## src/rtl/cpu_clock_ctrl_pkg.sv

```systemverilog
// Shared definitions for the CPU clock-enable controller.
// FSM state encodings used by the top and any block that decodes controller state.
package cpu_clock_ctrl_defs;

  localparam logic [1:0] ST_IDLE = 2'd0;
  localparam logic [1:0] ST_RUN  = 2'd1;
  localparam logic [1:0] ST_STEP = 2'd2;
  localparam logic [1:0] ST_HALT = 2'd3;

endpackage

```

## src/rtl/cpu_clock_ctrl_btn_debounce.sv

```systemverilog
// Board button conditioner: 2-flop synchroniser, stability counter and rising-edge pulse.
// Reusable for any raw push-button; level flips after DEBOUNCE_CYCLES stable differing cycles.
module btn_debounce #(
  parameter int DEBOUNCE_CYCLES = 50000,
  parameter int DB_W            = 16
) (
  input  logic clk,
  input  logic rst,
  input  logic btn_raw,
  output logic level,
  output logic pulse
);

  localparam logic [DB_W-1:0] CNT_MAX = DB_W'(DEBOUNCE_CYCLES - 1);

  logic            sync1_q, sync2_q;
  logic            level_q, level_d;
  logic            pulse_q, pulse_d;
  logic [DB_W-1:0] cnt_q, cnt_d;

  always_comb begin
    level_d = level_q;
    cnt_d   = cnt_q;
    pulse_d = 1'b0;
    if (sync2_q == level_q) begin
      cnt_d = '0;
    end else if (cnt_q == CNT_MAX) begin
      level_d = ~level_q;
      cnt_d   = '0;
      pulse_d = ~level_q;  // only the press direction produces a request
    end else begin
      cnt_d = cnt_q + DB_W'(1);
    end
  end

  always_ff @(posedge clk or posedge rst) begin
    if (rst) begin
      sync1_q <= 1'b0;
      sync2_q <= 1'b0;
      level_q <= 1'b0;
      pulse_q <= 1'b0;
      cnt_q   <= '0;
    end else begin
      sync1_q <= btn_raw;
      sync2_q <= sync1_q;
      level_q <= level_d;
      pulse_q <= pulse_d;
      cnt_q   <= cnt_d;
    end
  end

  assign level = level_q;
  assign pulse = pulse_q;

endmodule

```

## src/rtl/cpu_clock_ctrl.sv

```systemverilog
// Turns the slow divider square wave into one-cycle CPU clock enables.
// Supports free-run, single-step and sticky halt; everything runs on clk.
module cpu_clock_ctrl
  import cpu_clock_ctrl_defs::*;
#(
  parameter int DEBOUNCE_CYCLES = 50000,
  parameter int DB_W            = 16,
  parameter int CNT_W           = 16
) (
  input  logic             clk,
  input  logic             rst,
  input  logic             div_in,
  input  logic             run_sw,
  input  logic             step_btn,
  input  logic             halt,
  output logic             cpu_en,
  output logic             running,
  output logic             halted,
  output logic [CNT_W-1:0] instr_count
);

  logic             div1_q, div2_q, div3_q;
  logic             run1_q, run2_q;
  logic             tick, run_s, step_req, step_level;
  logic [1:0]       state_q, state_d;
  logic             cpu_en_q, cpu_en_d;
  logic             running_q, running_d;
  logic             halted_q, halted_d;
  logic [CNT_W-1:0] count_q, count_d;

  btn_debounce #(
    .DEBOUNCE_CYCLES(DEBOUNCE_CYCLES),
    .DB_W           (DB_W)
  ) u_step_db (
    .clk    (clk),
    .rst    (rst),
    .btn_raw(step_btn),
    .level  (step_level),
    .pulse  (step_req)
  );

  // s3 low is required, so two ticks can never land on adjacent cycles
  assign tick  = div2_q & ~div3_q;
  assign run_s = run2_q;

  always_comb begin
    state_d  = state_q;
    cpu_en_d = 1'b0;
    case (state_q)
      ST_IDLE: begin
        if (halt)          state_d = ST_HALT;
        else if (run_s)    state_d = ST_RUN;
        else if (step_req) state_d = ST_STEP;
      end
      ST_RUN: begin
        if (halt)        state_d = ST_HALT;
        else if (!run_s) state_d = ST_IDLE;
        else if (tick)   cpu_en_d = 1'b1;
      end
      ST_STEP: begin
        if (halt) begin
          state_d = ST_HALT;
        end else if (tick) begin
          cpu_en_d = 1'b1;
          state_d  = ST_IDLE;
        end
      end
      default: state_d = ST_HALT;
    endcase
    count_d   = cpu_en_d ? count_q + CNT_W'(1) : count_q;
    running_d = (state_d == ST_RUN);
    halted_d  = (state_d == ST_HALT);
  end

  always_ff @(posedge clk or posedge rst) begin
    if (rst) begin
      div1_q    <= 1'b0;
      div2_q    <= 1'b0;
      div3_q    <= 1'b0;
      run1_q    <= 1'b0;
      run2_q    <= 1'b0;
      state_q   <= ST_IDLE;
      cpu_en_q  <= 1'b0;
      running_q <= 1'b0;
      halted_q  <= 1'b0;
      count_q   <= '0;
    end else begin
      div1_q    <= div_in;
      div2_q    <= div1_q;
      div3_q    <= div2_q;
      run1_q    <= run_sw;
      run2_q    <= run1_q;
      state_q   <= state_d;
      cpu_en_q  <= cpu_en_d;
      running_q <= running_d;
      halted_q  <= halted_d;
      count_q   <= count_d;
    end
  end

  assign cpu_en      = cpu_en_q;
  assign running     = running_q;
  assign halted      = halted_q;
  assign instr_count = count_q;

endmodule

```

## config.mk

```make
export PLATFORM = ihp-sg13g2
export DESIGN_NAME = cpu_clock_ctrl
export DESIGN_NICKNAME = d
export VERILOG_FILES = /design/src/rtl/cpu_clock_ctrl_pkg.sv /design/src/rtl/cpu_clock_ctrl_btn_debounce.sv /design/src/rtl/cpu_clock_ctrl.sv
export SDC_FILE = /design/constraint.sdc
export NUM_CORES = 1
export LEC_CHECK = 0
export BUFFER_PORTS_ARGS = -buffer_cell sg13g2_buf_2
export CORE_ASPECT_RATIO = 0.75
export CORE_UTILIZATION = 45
export CTS_CLUSTER_DIAMETER = 60
export DETAILED_ROUTE_END_ITERATION = 10
export HOLD_SLACK_MARGIN = 0.1
export PLACE_DENSITY = 0.66
export RECOVER_POWER = 100
export SYNTH_ARGS = -nofsm -noshare
export SYNTH_HDL_FRONTEND = slang
export SYNTH_SLANG_ARGS = --single-unit
```

## constraint.sdc

```tcl
create_clock -name clk -period 1.3 [get_ports clk]
set_clock_uncertainty 0.1 [all_clocks]
set_input_delay 0 -clock clk [delete_from_list [all_inputs] [get_ports clk]]
set_output_delay 0 -clock clk [all_outputs]
set_load 0.005 [all_outputs]
```

# Yosys cells after proc, flatten, opt, wreduce, memory -nomap -nowiden

Cells that the tools add are included.

Add/sub/neg operators: 2
Equality and inequality tests: 6
Multiplexer cells: 17
Bitwise logic cells: 4
Reduce and logical (&&, ||, !) cells: 2

Operators by type and width:

| operator                | number |
|---|---|
| $add A16 B1 Y16 const B | 2 |
| $mux W16                | 2 |
| $eq A16 B16 Y1 const B  | 1 |
| $mux W2                 | 7 |
| $mux W1                 | 6 |
| $pmux W2 S3             | 1 |
| $eq A2 B1 Y1 const B    | 2 |
| $eq A2 B2 Y1 const B    | 2 |
| $not A1 Y1              | 3 |
| $logic_not A2 Y1        | 1 |
| $pmux W1 S2             | 1 |
| $reduce_and A2 Y1       | 1 |
| $and A1 B1 Y1           | 1 |
| $eq A1 B1 Y1            | 1 |

Bits in registers: 46
Input port bits: 6
Output and inout bits: 19
Word-level logic and storage cells: 46

# Depth between registers and ports, before layout

Gate-level depths: netlist of run 1.

Word-level depth: 6
Gate-level depth with buffers: 6
Gate-level depth less buffers: 4

# Cells and area by module

A second synthesis of run 1 with hierarchy kept.

Cells, all modules: 186
Area, all modules: 3692.3 µm²

By module, submodules not included:

| module         | times used | cells each | area an instance (µm²) |
|---|---|---|---|
| cpu_clock_ctrl | 1          | 94         | 2006.7 |
| btn_debounce   | 1          | 92         | 1685.6 |

# Least setup slack after synthesis of run 1

No wires, ideal clock.

Path type: register -> register
Start point: register count_q[4], in the netlist instr_count[4]
End point: register count_q[10], in the netlist instr_count[10]
Library setup time: 0.123 ns
Data arrival time: 0.898 ns
Setup slack: 0.179 ns
Stages on the path, launching flop included: 5
Cells stage by stage: dfrbpq_1 nand4_1 nor4_2 nand4_1 xnor2_1

Word-level cells in the longest chain between the ends: 1

Ends and longest elaborated chain:

| element                | line                 | text |
|---|---|---|
| start, declared        | cpu_clock_ctrl.sv:29 | `logic [CNT_W-1:0] count_q, count_d;` |
| start signal, assigned | cpu_clock_ctrl.sv:97 | `count_q <= count_d;` |
| $add A16 B1 Y16        | cpu_clock_ctrl.sv:70 | `count_d = cpu_en_d ? count_q + CNT_W'(1) : count_q;` |

No other way between the ends.
A chain may end at the register's enable or synchronous reset.

# Worst setup path in the final report of run 1

Start point: register count_q[5], in the netlist instr_count[5]
End point: register count_q[11], in the netlist instr_count[11]

The elaborated chain is that of the path after synthesis.

==> metrics.yaml, run 1 <==
run_status:
  status: "complete, no violations"
grt:
  metal4_usage_pct: 0
  metal2_usage_pct: 14.2
  gr-usage-metal3_pct: 8.01
  first_global_vias: 1477
  grt_pass1_wl_mm: 9.17
  grt_usage_pct: 5.33
  grt_remaining_overflow: 0
  gr-max-usage-layer: "Metal2"
  grt_max_degree: 9
  antenna_found_initial: 0
sta:
  setup_violations: 0
  fin_tns_setup_ns: 0
  fmax_ghz: 0.798
  worstMarginPinSlew_ns: 0.307
  finalCritPeriodShare_pct: 96.3
  slew_headroom_pct: 87.8
  holdWs_ns: 0.0966
  drv_slew: 0
  fin_crit_ns: 1.25
  finalHoldViolations: 0
  drv_fanout: 0
synth:
  synth_top_flop_cell: "dfrbpq_1"
  synth-seq-area-share_pct: 61.9
  syn_area_sq_um: 3640
  synth_top_area_cell: "dfrbpq_1"
  avgSynthCellArea_sq_um: 20.2
  synth.most_common_cell: "dfrbpq_1"
  synth_commonest_cells: "46 x dfrbpq_1, 27 x xnor2_1, 22 x nor2_1"
  ys_seq_elements: 46
  yosys_warnings: 1
  synth_top_area_share_pct: 61.9
  syn_nets: 186
  netlist_instances: 180
  synth_cell_types: 24
  netlist_top_cells_area: "dfrbpq_1 62%, xnor2_1 11%, nor2_1 4.4%"
clock_network:
  h-tree-depth: 3
  clkLatencyLatePin_ns: 0.23
  cts_inserted_buffers: 9
  clk_pin_slew_worst_paths_ns: 0.05
  cts_root_buffer: "buf_4"
  clockBufferDepth: 2
  cts_tree: "done"
  clock_sinks: 46
worst_setup_path:
  path_max_fanout: 3
  crit_path_end_kind: "flip-flop"
  start_kind: "flip-flop"
  cpMaxStageDelayCell: "dfrbpq_1"
  max_stage_delay_ns: 0.21
  critPathRequiredTime_ns: 1.31
  arrival_ns: 1.27
  crit_type: "reg -> reg"
  crit_path_cell_trace: "nand4_1 -> buf_2 -> nor4_2 -> buf_2 -> buf_1 -> nand4_1 -> xnor2_1"
power_and_ir_drop:
  peakVddDrop_mv: 4.06
  power_mw: 2.53
  power_per_cell_area_nw_per_um2: 606
  p_leak_nw: 244
die:
  die_y_um: 113
  rows: 20
  io_pins: 25
  die_area_sq_um: 15700
  taps: 0
  design.core.area_sq_um: 7800
  die_x_um: 139
  start_util_pct: 46.6
finish:
  nNetsFinal: 240
  drive_above_1_share_pct: 9.83
  post-route-util_pct: 53.5
  antenna_cells: 0
  synthToLayoutAreaGrowth_pct: 14.8
  fill_cells: 437
detailed_routing:
  vias: 1457
  ant_nets: 0
  avgViaCountPerCell: 6.23
  drt_iter0_drc: 41
  wirelength_mm: 5.75
  firstDrtPassIters: 4
  post_drt_wl_per_cell_um: 24.6
  drc: 0
hold_path:
  hold_class: "reg -> reg"
place:
  dpl.hpwl_mm: 4.22
  gp_congestion: 0.500
  io_buffer_count: 24
flow_run:
  max-cap-violations: 0
[worst max-delay path, delay by kind of cell, from the launching register on]
family | cells | cell delay (ns)
XOR/XNOR | 1 | 0.12
flip-flops | 1 | 0.21
AND/OR/NAND/NOR | 3 | 0.37
buffers and inverters | 3 | 0.33
[through the flow]
stage	area [sq um]	worst slack [ns]	cells
floorplan	3640	0.179	180
global placement	3940	0.104	213
detailed placement	3940	-0.0127	213
CTS	4200	0.0121	232
global route	4170	-0.0347	234
finish	4170	0.0476	234
[final cells by class]
type | instances | area (sq um) | share of cell area (%)
inverter | 9 | 49.0 | 1.17
clock buffer | 9 | 131 | 3.13
sequential | 46 | 2260 | 54.1
timing repair buffer | 48 | 430 | 10.3
clock inverter | 2 | 10.9 | 0.261
multi-input combinational | 120 | 1300 | 31.1
[path summary, 6_finish.rpt]
path	start	cells after the start	slack, ns	endpoint
setup / recovery	instr_count[5]	7	0.05	instr_count[11]
max in group asynchronous	rst	5	0.18	instr_count[13]
hold reg to reg	u_step_db.sync1_q	0	0.1	u_step_db.sync2_q
min in group asynchronous	rst	3	0.39	u_step_db.sync1_q
hold / removal	u_step_db.sync1_q	0	0.1	u_step_db.sync2_q
setup reg to reg	instr_count[5]	7	0.05	instr_count[11]
[metal layers]
layer | vias to the layer above | routed length [um]
Metal5 | - | 0
Metal1 | 755 | -
Metal4 | 0 | 137
Metal3 | 28 | 2400
Metal2 | 674 | 3220
[what timing repair did]
action | CTS | global route
pin swaps | 1 | 3
gates resized for setup | 0 | 3
setup buffers | 1 | 2
endpoints found under the setup margin | 4 | 8
hold buffers | 7 | 0
hold endpoints to repair | 26 | 0
[placed cells by master, fill, tap and decap left out]
| cell type | instances |
|---|---|
| a21o_1 | 1 |
| and2_1 | 5 |
| and3_1 | 2 |
| and4_1 | 1 |
| and4_2 | 1 |
| buf_1 | 31 |
| buf_2 | 10 |
| buf_4 | 9 |
| dfrbpq_1 | 44 |
| dfrbpq_2 | 2 |
| dlygate4sd3_1 | 7 |
| inv_1 | 11 |
| mux2_1 | 1 |
| nand2_1 | 8 |
| nand2b_1 | 4 |
| nand3_1 | 10 |
| nand3b_1 | 1 |
| nand4_1 | 13 |
| nor2_1 | 22 |
| nor3_1 | 5 |
| nor4_1 | 6 |
| nor4_2 | 1 |
| o21ai_1 | 4 |
| or2_1 | 2 |
| or4_1 | 1 |
| xnor2_1 | 27 |
| xor2_1 | 5 |
[logic make-up after synthesis]
| group | Yosys count | share of synthesized area, % |
|---|---|---|
| AOI/OAI and AO/OA | 5 | 1.35 |
| xor gates and xnor gates | 32 | 12.8 |
| buffers and inverters | 14 | 2.39 |
| DFF | 46 | 61.9 |
| muxes | 1 | 0.499 |
| and+or+nand+nor | 82 | 21.0 |
[where the power goes]
group	total, mW	switching [mW]	internal (mW)
logic	0.0582	0.0322	0.0259
registers	1.91	0.00846	1.91
clock network	0.556	0.297	0.259
(Power assumes the default switching activity.)
==> run 2, diff against run 1 <==
- PLACE_DENSITY: 0.66 -> 0.69
==> metrics.yaml, run 2 (synthesis results as in run 1) <==
finish:
  layout_common_cells: "46 x dfrbpq_1, 38 x buf_1, 27 x xnor2_1"
  synthToLayoutAreaGrowth_pct: 15.5
  antenna_cells: 0
  final_common_cell: "dfrbpq_1"
  drive_above_1_share_pct: 7.14
  nNetsFinal: 244
sta:
  drv_slew: 0
  rsz0062_at_grt: "false"
  finalHoldViolations: 0
  fmax_ghz: 0.845
  setup_violations: 0
  drv_fanout: 0
  slew_headroom_pct: 89.7
  worstMarginPinSlew_ns: 0.258
  fin_tns_setup_ns: 0
  fin_crit_ns: 1.18
  finalCritPeriodShare_pct: 91.1
grt:
  grt_usage_pct: 4.98
  grt_max_degree: 9
  antenna_found_initial: 0
  grt_remaining_overflow: 0
  grt_pass1_wl_mm: 8.68
  first_global_vias: 1512
power_and_ir_drop:
  power_switching_mw: 0.332
  peakVddDrop_mv: 4.95
  clkPwrFrac_pct: 21.8
  p_sw_share_pct: 13.1
  power_mw: 2.53
  p_leak_nw: 243
  power_frac_seq_pct: 75.8
  intPower_mw: 2.19
  power_per_cell_area_nw_per_um2: 601
  p_comb_share_pct: 2.4
run_status:
  status: "complete, no violations"
hold_path:
  hold_class: "reg -> reg"
  holdPathStages: 0
  hold-path-endpoint: "div3_q"
  worstHoldStart: "div2_q"
worst_setup_path:
  regToRegStartpoint: "instr_count[4]"
  start_kind: "flip-flop"
  critPathRequiredTime_ns: 1.31
  path_max_fanout: 5
  crit_type: "reg -> reg"
  crit_path_end_kind: "flip-flop"
  arrival_ns: 1.19
  r2r_end: "instr_count[15]"
  reg2reg_slack_ns: 0.12
  rr_worst_depth: 5
clock_network:
  cts_tree: "done"
  cts_inserted_buffers: 9
  clk_pin_slew_worst_paths_ns: 0.04
  clockBufferDepth: 2
  clock_sinks: 46
  clkLatencyLatePin_ns: 0.23
  cts_root_buffer: "buf_4"
  h-tree-depth: 3
die:
  design.core.area_sq_um: 7800
  die_y_um: 113
  taps: 0
  die_area_sq_um: 15700
  io_pins: 25
  start_util_pct: 46.6
  rows: 20
  die_x_um: 139
detailed_routing:
  avgViaCountPerCell: 5.85
  drc: 0
  post_drt_wl_per_cell_um: 21.4
  ant_nets: 0
  wirelength_mm: 5.11
  firstDrtPassIters: 4
  vias: 1392
  drt_iter0_drc: 66
place:
  dpl.hpwl_mm: 3.79
  io_buffer_count: 24
  gp_congestion: 0.501
flow_run:
  max-cap-violations: 0
## run 2: repair_timing
item                       in CTS  in global routing
setup buffers                   0                  2
setup endpoints to repair       0                  7
hold buffers                    8                  0
gates resized for setup         0                  1
hold endpoints to repair       34                  0
## run 2: area by class of cell
cell class | count | area, sq um
Clock inverter | 2 | 10.9
Inverter | 9 | 49.0
Clock buffer | 9 | 131
Timing Repair Buffer | 52 | 461
Multi-Input combinational cell | 120 | 1300
Fill cell | 432 | 3600
Sequential cell | 46 | 2250
## run 2: power groups by stage
stage                     clock [mW]  sequential [mW]  combinational (mW)
after floorplan                    0             1.94              0.0267
after global placement             0             1.94              0.0503
after detailed placement           0             1.94              0.0502
after CTS                      0.578             1.91              0.0646
after global routing           0.633             1.91              0.0683
final                          0.550             1.91              0.0610
## run 2: critical path, stage by stage, from the launching register on
cell      delay, ns
dfrbpq_1       0.23
nand4_1        0.19
nor4_2         0.13
buf_1          0.16
nand4_1        0.15
xnor2_1        0.11
## run 2: through the flow
stage / instances / hold slack (ns) / cell area [sq um] / util (%) / setup slack (ns)
after floorplan: 180 / -0.0678 / 3640 / - / 0.179
after global placement: 217 / -0.00918 / 3970 / 50.9 / 0.0378
after detailed placement: 217 / -0.00901 / 3970 / 50.9 / 0.00906
after CTS: 236 / 0.115 / 4240 / 54.3 / 0.00403
after global routing: 238 / 0.103 / 4200 / 53.9 / 0.00482
final: 238 / 0.113 / 4200 / 53.9 / 0.116
## run 2: metal layers
layer	wire length, um	track usage [%]
Metal5	0	0
Metal4	32	0
Metal3	2510	8.65
Metal2	2560	11.7
## run 2: how the worst max path moves through the flow
stage,start,end,slack (ns)
floorplan,instr_count[4],instr_count[10],0.18
global placement,u_step_db.cnt_q[0],u_step_db.cnt_q[8],0.04
detailed placement,u_step_db.cnt_q[0],u_step_db.cnt_q[14],0.009
CTS,u_step_db.cnt_q[0],u_step_db.cnt_q[9],0.004
global route,instr_count[4],instr_count[8],0.005
finish,instr_count[4],instr_count[15],0.12
==> run 3, diff against run 2 <==
- CELL_PAD_IN_SITES_DETAIL_PLACEMENT: unset -> 2
- CELL_PAD_IN_SITES_GLOBAL_PLACEMENT: unset -> 2
- CORE_UTILIZATION: 45 -> 40
- PLACE_DENSITY: 0.69 -> 0.81
==> metrics.yaml, run 3 (synthesis results as in run 1) <==
sta:
  setup_violations: 0
  rsz0062_at_grt: "true"
  finalCritPeriodShare_pct: 99.0
  slew_headroom_pct: 83.7
  drv_fanout: 0
  worstMarginPinSlew_ns: 0.410
  finalHoldViolations: 0
  fin_crit_ns: 1.29
  fmax_ghz: 0.777
  drv_slew: 0
clock_network:
  cts_inserted_buffers: 9
  h-tree-depth: 3
  cts_root_buffer: "buf_4"
  clockBufferDepth: 2
  clock_sinks: 46
  clk_pin_slew_worst_paths_ns: 0.05
  cts_tree: "done"
  clkLatencyLatePin_ns: 0.23
grt:
  antenna_found_initial: 0
  grt_usage_pct: 6.32
  grt_pass1_wl_mm: 11.7
  grt_remaining_overflow: 0
  first_global_vias: 1641
  grt_max_degree: 9
detailed_routing:
  wirelength_mm: 7.96
  firstDrtPassIters: 4
  post_drt_wl_per_cell_um: 32.0
  drc: 0
  ant_nets: 0
  drt_iter0_drc: 98
  vias: 1541
  avgViaCountPerCell: 6.19
finish:
  drive_above_1_share_pct: 17.3
  final_cells: 249
  fin_area_sq_um: 4340
  layout_common_cells: "40 x dfrbpq_1, 33 x buf_1, 27 x xnor2_1"
  antenna_cells: 0
  synthToLayoutAreaGrowth_pct: 19.3
  multi_input_area_sq_um: 1320
  nNetsFinal: 255
  regArea_sq_um: 2260
  final_common_cell: "dfrbpq_1"
  fill_cells: 531
power_and_ir_drop:
  peakVddDrop_mv: 4.81
  power_per_cell_area_nw_per_um2: 588
  p_leak_nw: 290
die:
  io_pins: 25
  die_x_um: 145
  die_y_um: 118
  taps: 0
  design.core.area_sq_um: 8690
  start_util_pct: 41.9
  rows: 21
  die_area_sq_um: 17100
place:
  io_buffer_count: 24
  dpl.hpwl_mm: 5.79
  dpl.cell_count: 222
  gp_congestion: 0.499
  place_area_sq_um: 4000
worst_setup_path:
  critPathRequiredTime_ns: 1.31
  crit_type: "reg -> reg"
  crit_path_end_kind: "flip-flop"
  path_max_fanout: 5
  arrival_ns: 1.30
  start_kind: "flip-flop"
hold_path:
  hold_class: "reg -> reg"
flow_run:
  max-cap-violations: 0
run_status:
  status: "complete, no violations"
==> run 3: critical path, cell delays in order (launching register included) <==
cell      delay [ns]
dfrbpq_1        0.18
nand2b_1        0.15
nor3_1          0.38
nand4_1         0.24
xnor2_1         0.12
==> run 3: stage by stage <==
step / power [mW] / setup WS, ns / utilization (%) / hold WS, ns / setup TNS (ns)
2_1_floorplan: 1.96 / 0.179 / - / -0.0678 / 0
3_3_place_gp: 1.99 / 0.141 / 46.1 / -0.00829 / 0
3_5_place_dp: 1.99 / 0.0350 / 46.1 / -0.00847 / 0
4_1_cts: 2.56 / 0.0208 / 48.9 / 0.103 / 0
5_1_grt: 2.62 / -0.0656 / 50.0 / 0.107 / -0.316
6_report: 2.55 / 0.0127 / 50.0 / 0.101 / 0
==> run 3: what timing repair did <==
item	in CTS	in global routing
hold buffers	6	0
gates resized for setup	0	12
endpoints found under the hold margin	18	0
setup buffers	0	10
endpoints found under the setup margin	0	17
==> run 3: path summary, 6_finish.rpt <==
check | from | end | slack (ns) | cells after the start
max in group asynchronous | rst | state_q[1] | 0.31 | 5
max reg2reg | div3_q | instr_count[5] | 0.01 | 4
min reg2reg | run1_q | run2_q | 0.10 | 0
min in group asynchronous | rst | instr_count[9] | 0.31 | 3
max | div3_q | instr_count[5] | 0.01 | 4
min | run1_q | run2_q | 0.10 | 0
==> run 3: where the power goes <==
part | internal, mW | switching [mW]
Combinational | 0.0274 | 0.0401
Sequential | 1.91 | 0.00863
Clock | 0.259 | 0.312
Total | 2.19 | 0.360
==> run 3: area by class of cell <==
| class | instances | area share (%) |
|---|---|---|
| Clock inverter | 2 | 0.251 |
| Inverter | 9 | 1.13 |
| Timing Repair Buffer | 63 | 13.1 |
| Sequential cell | 46 | 52.2 |
| Multi-Input combinational cell | 120 | 30.3 |
| Clock buffer | 9 | 3.01 |
==> run 3: layer usage <==
layer / wire (um) / vias to the layer above / track usage (%) / share of wire [%]
Metal1: - / 786 / - / -
Metal2: 5030 / 739 / 18.7 / 63
Metal3: 2890 / 16 / 8.06 / 36
Metal4: 40 / 0 / 0 / 0.50
Metal5: 0 / - / 0 / 0
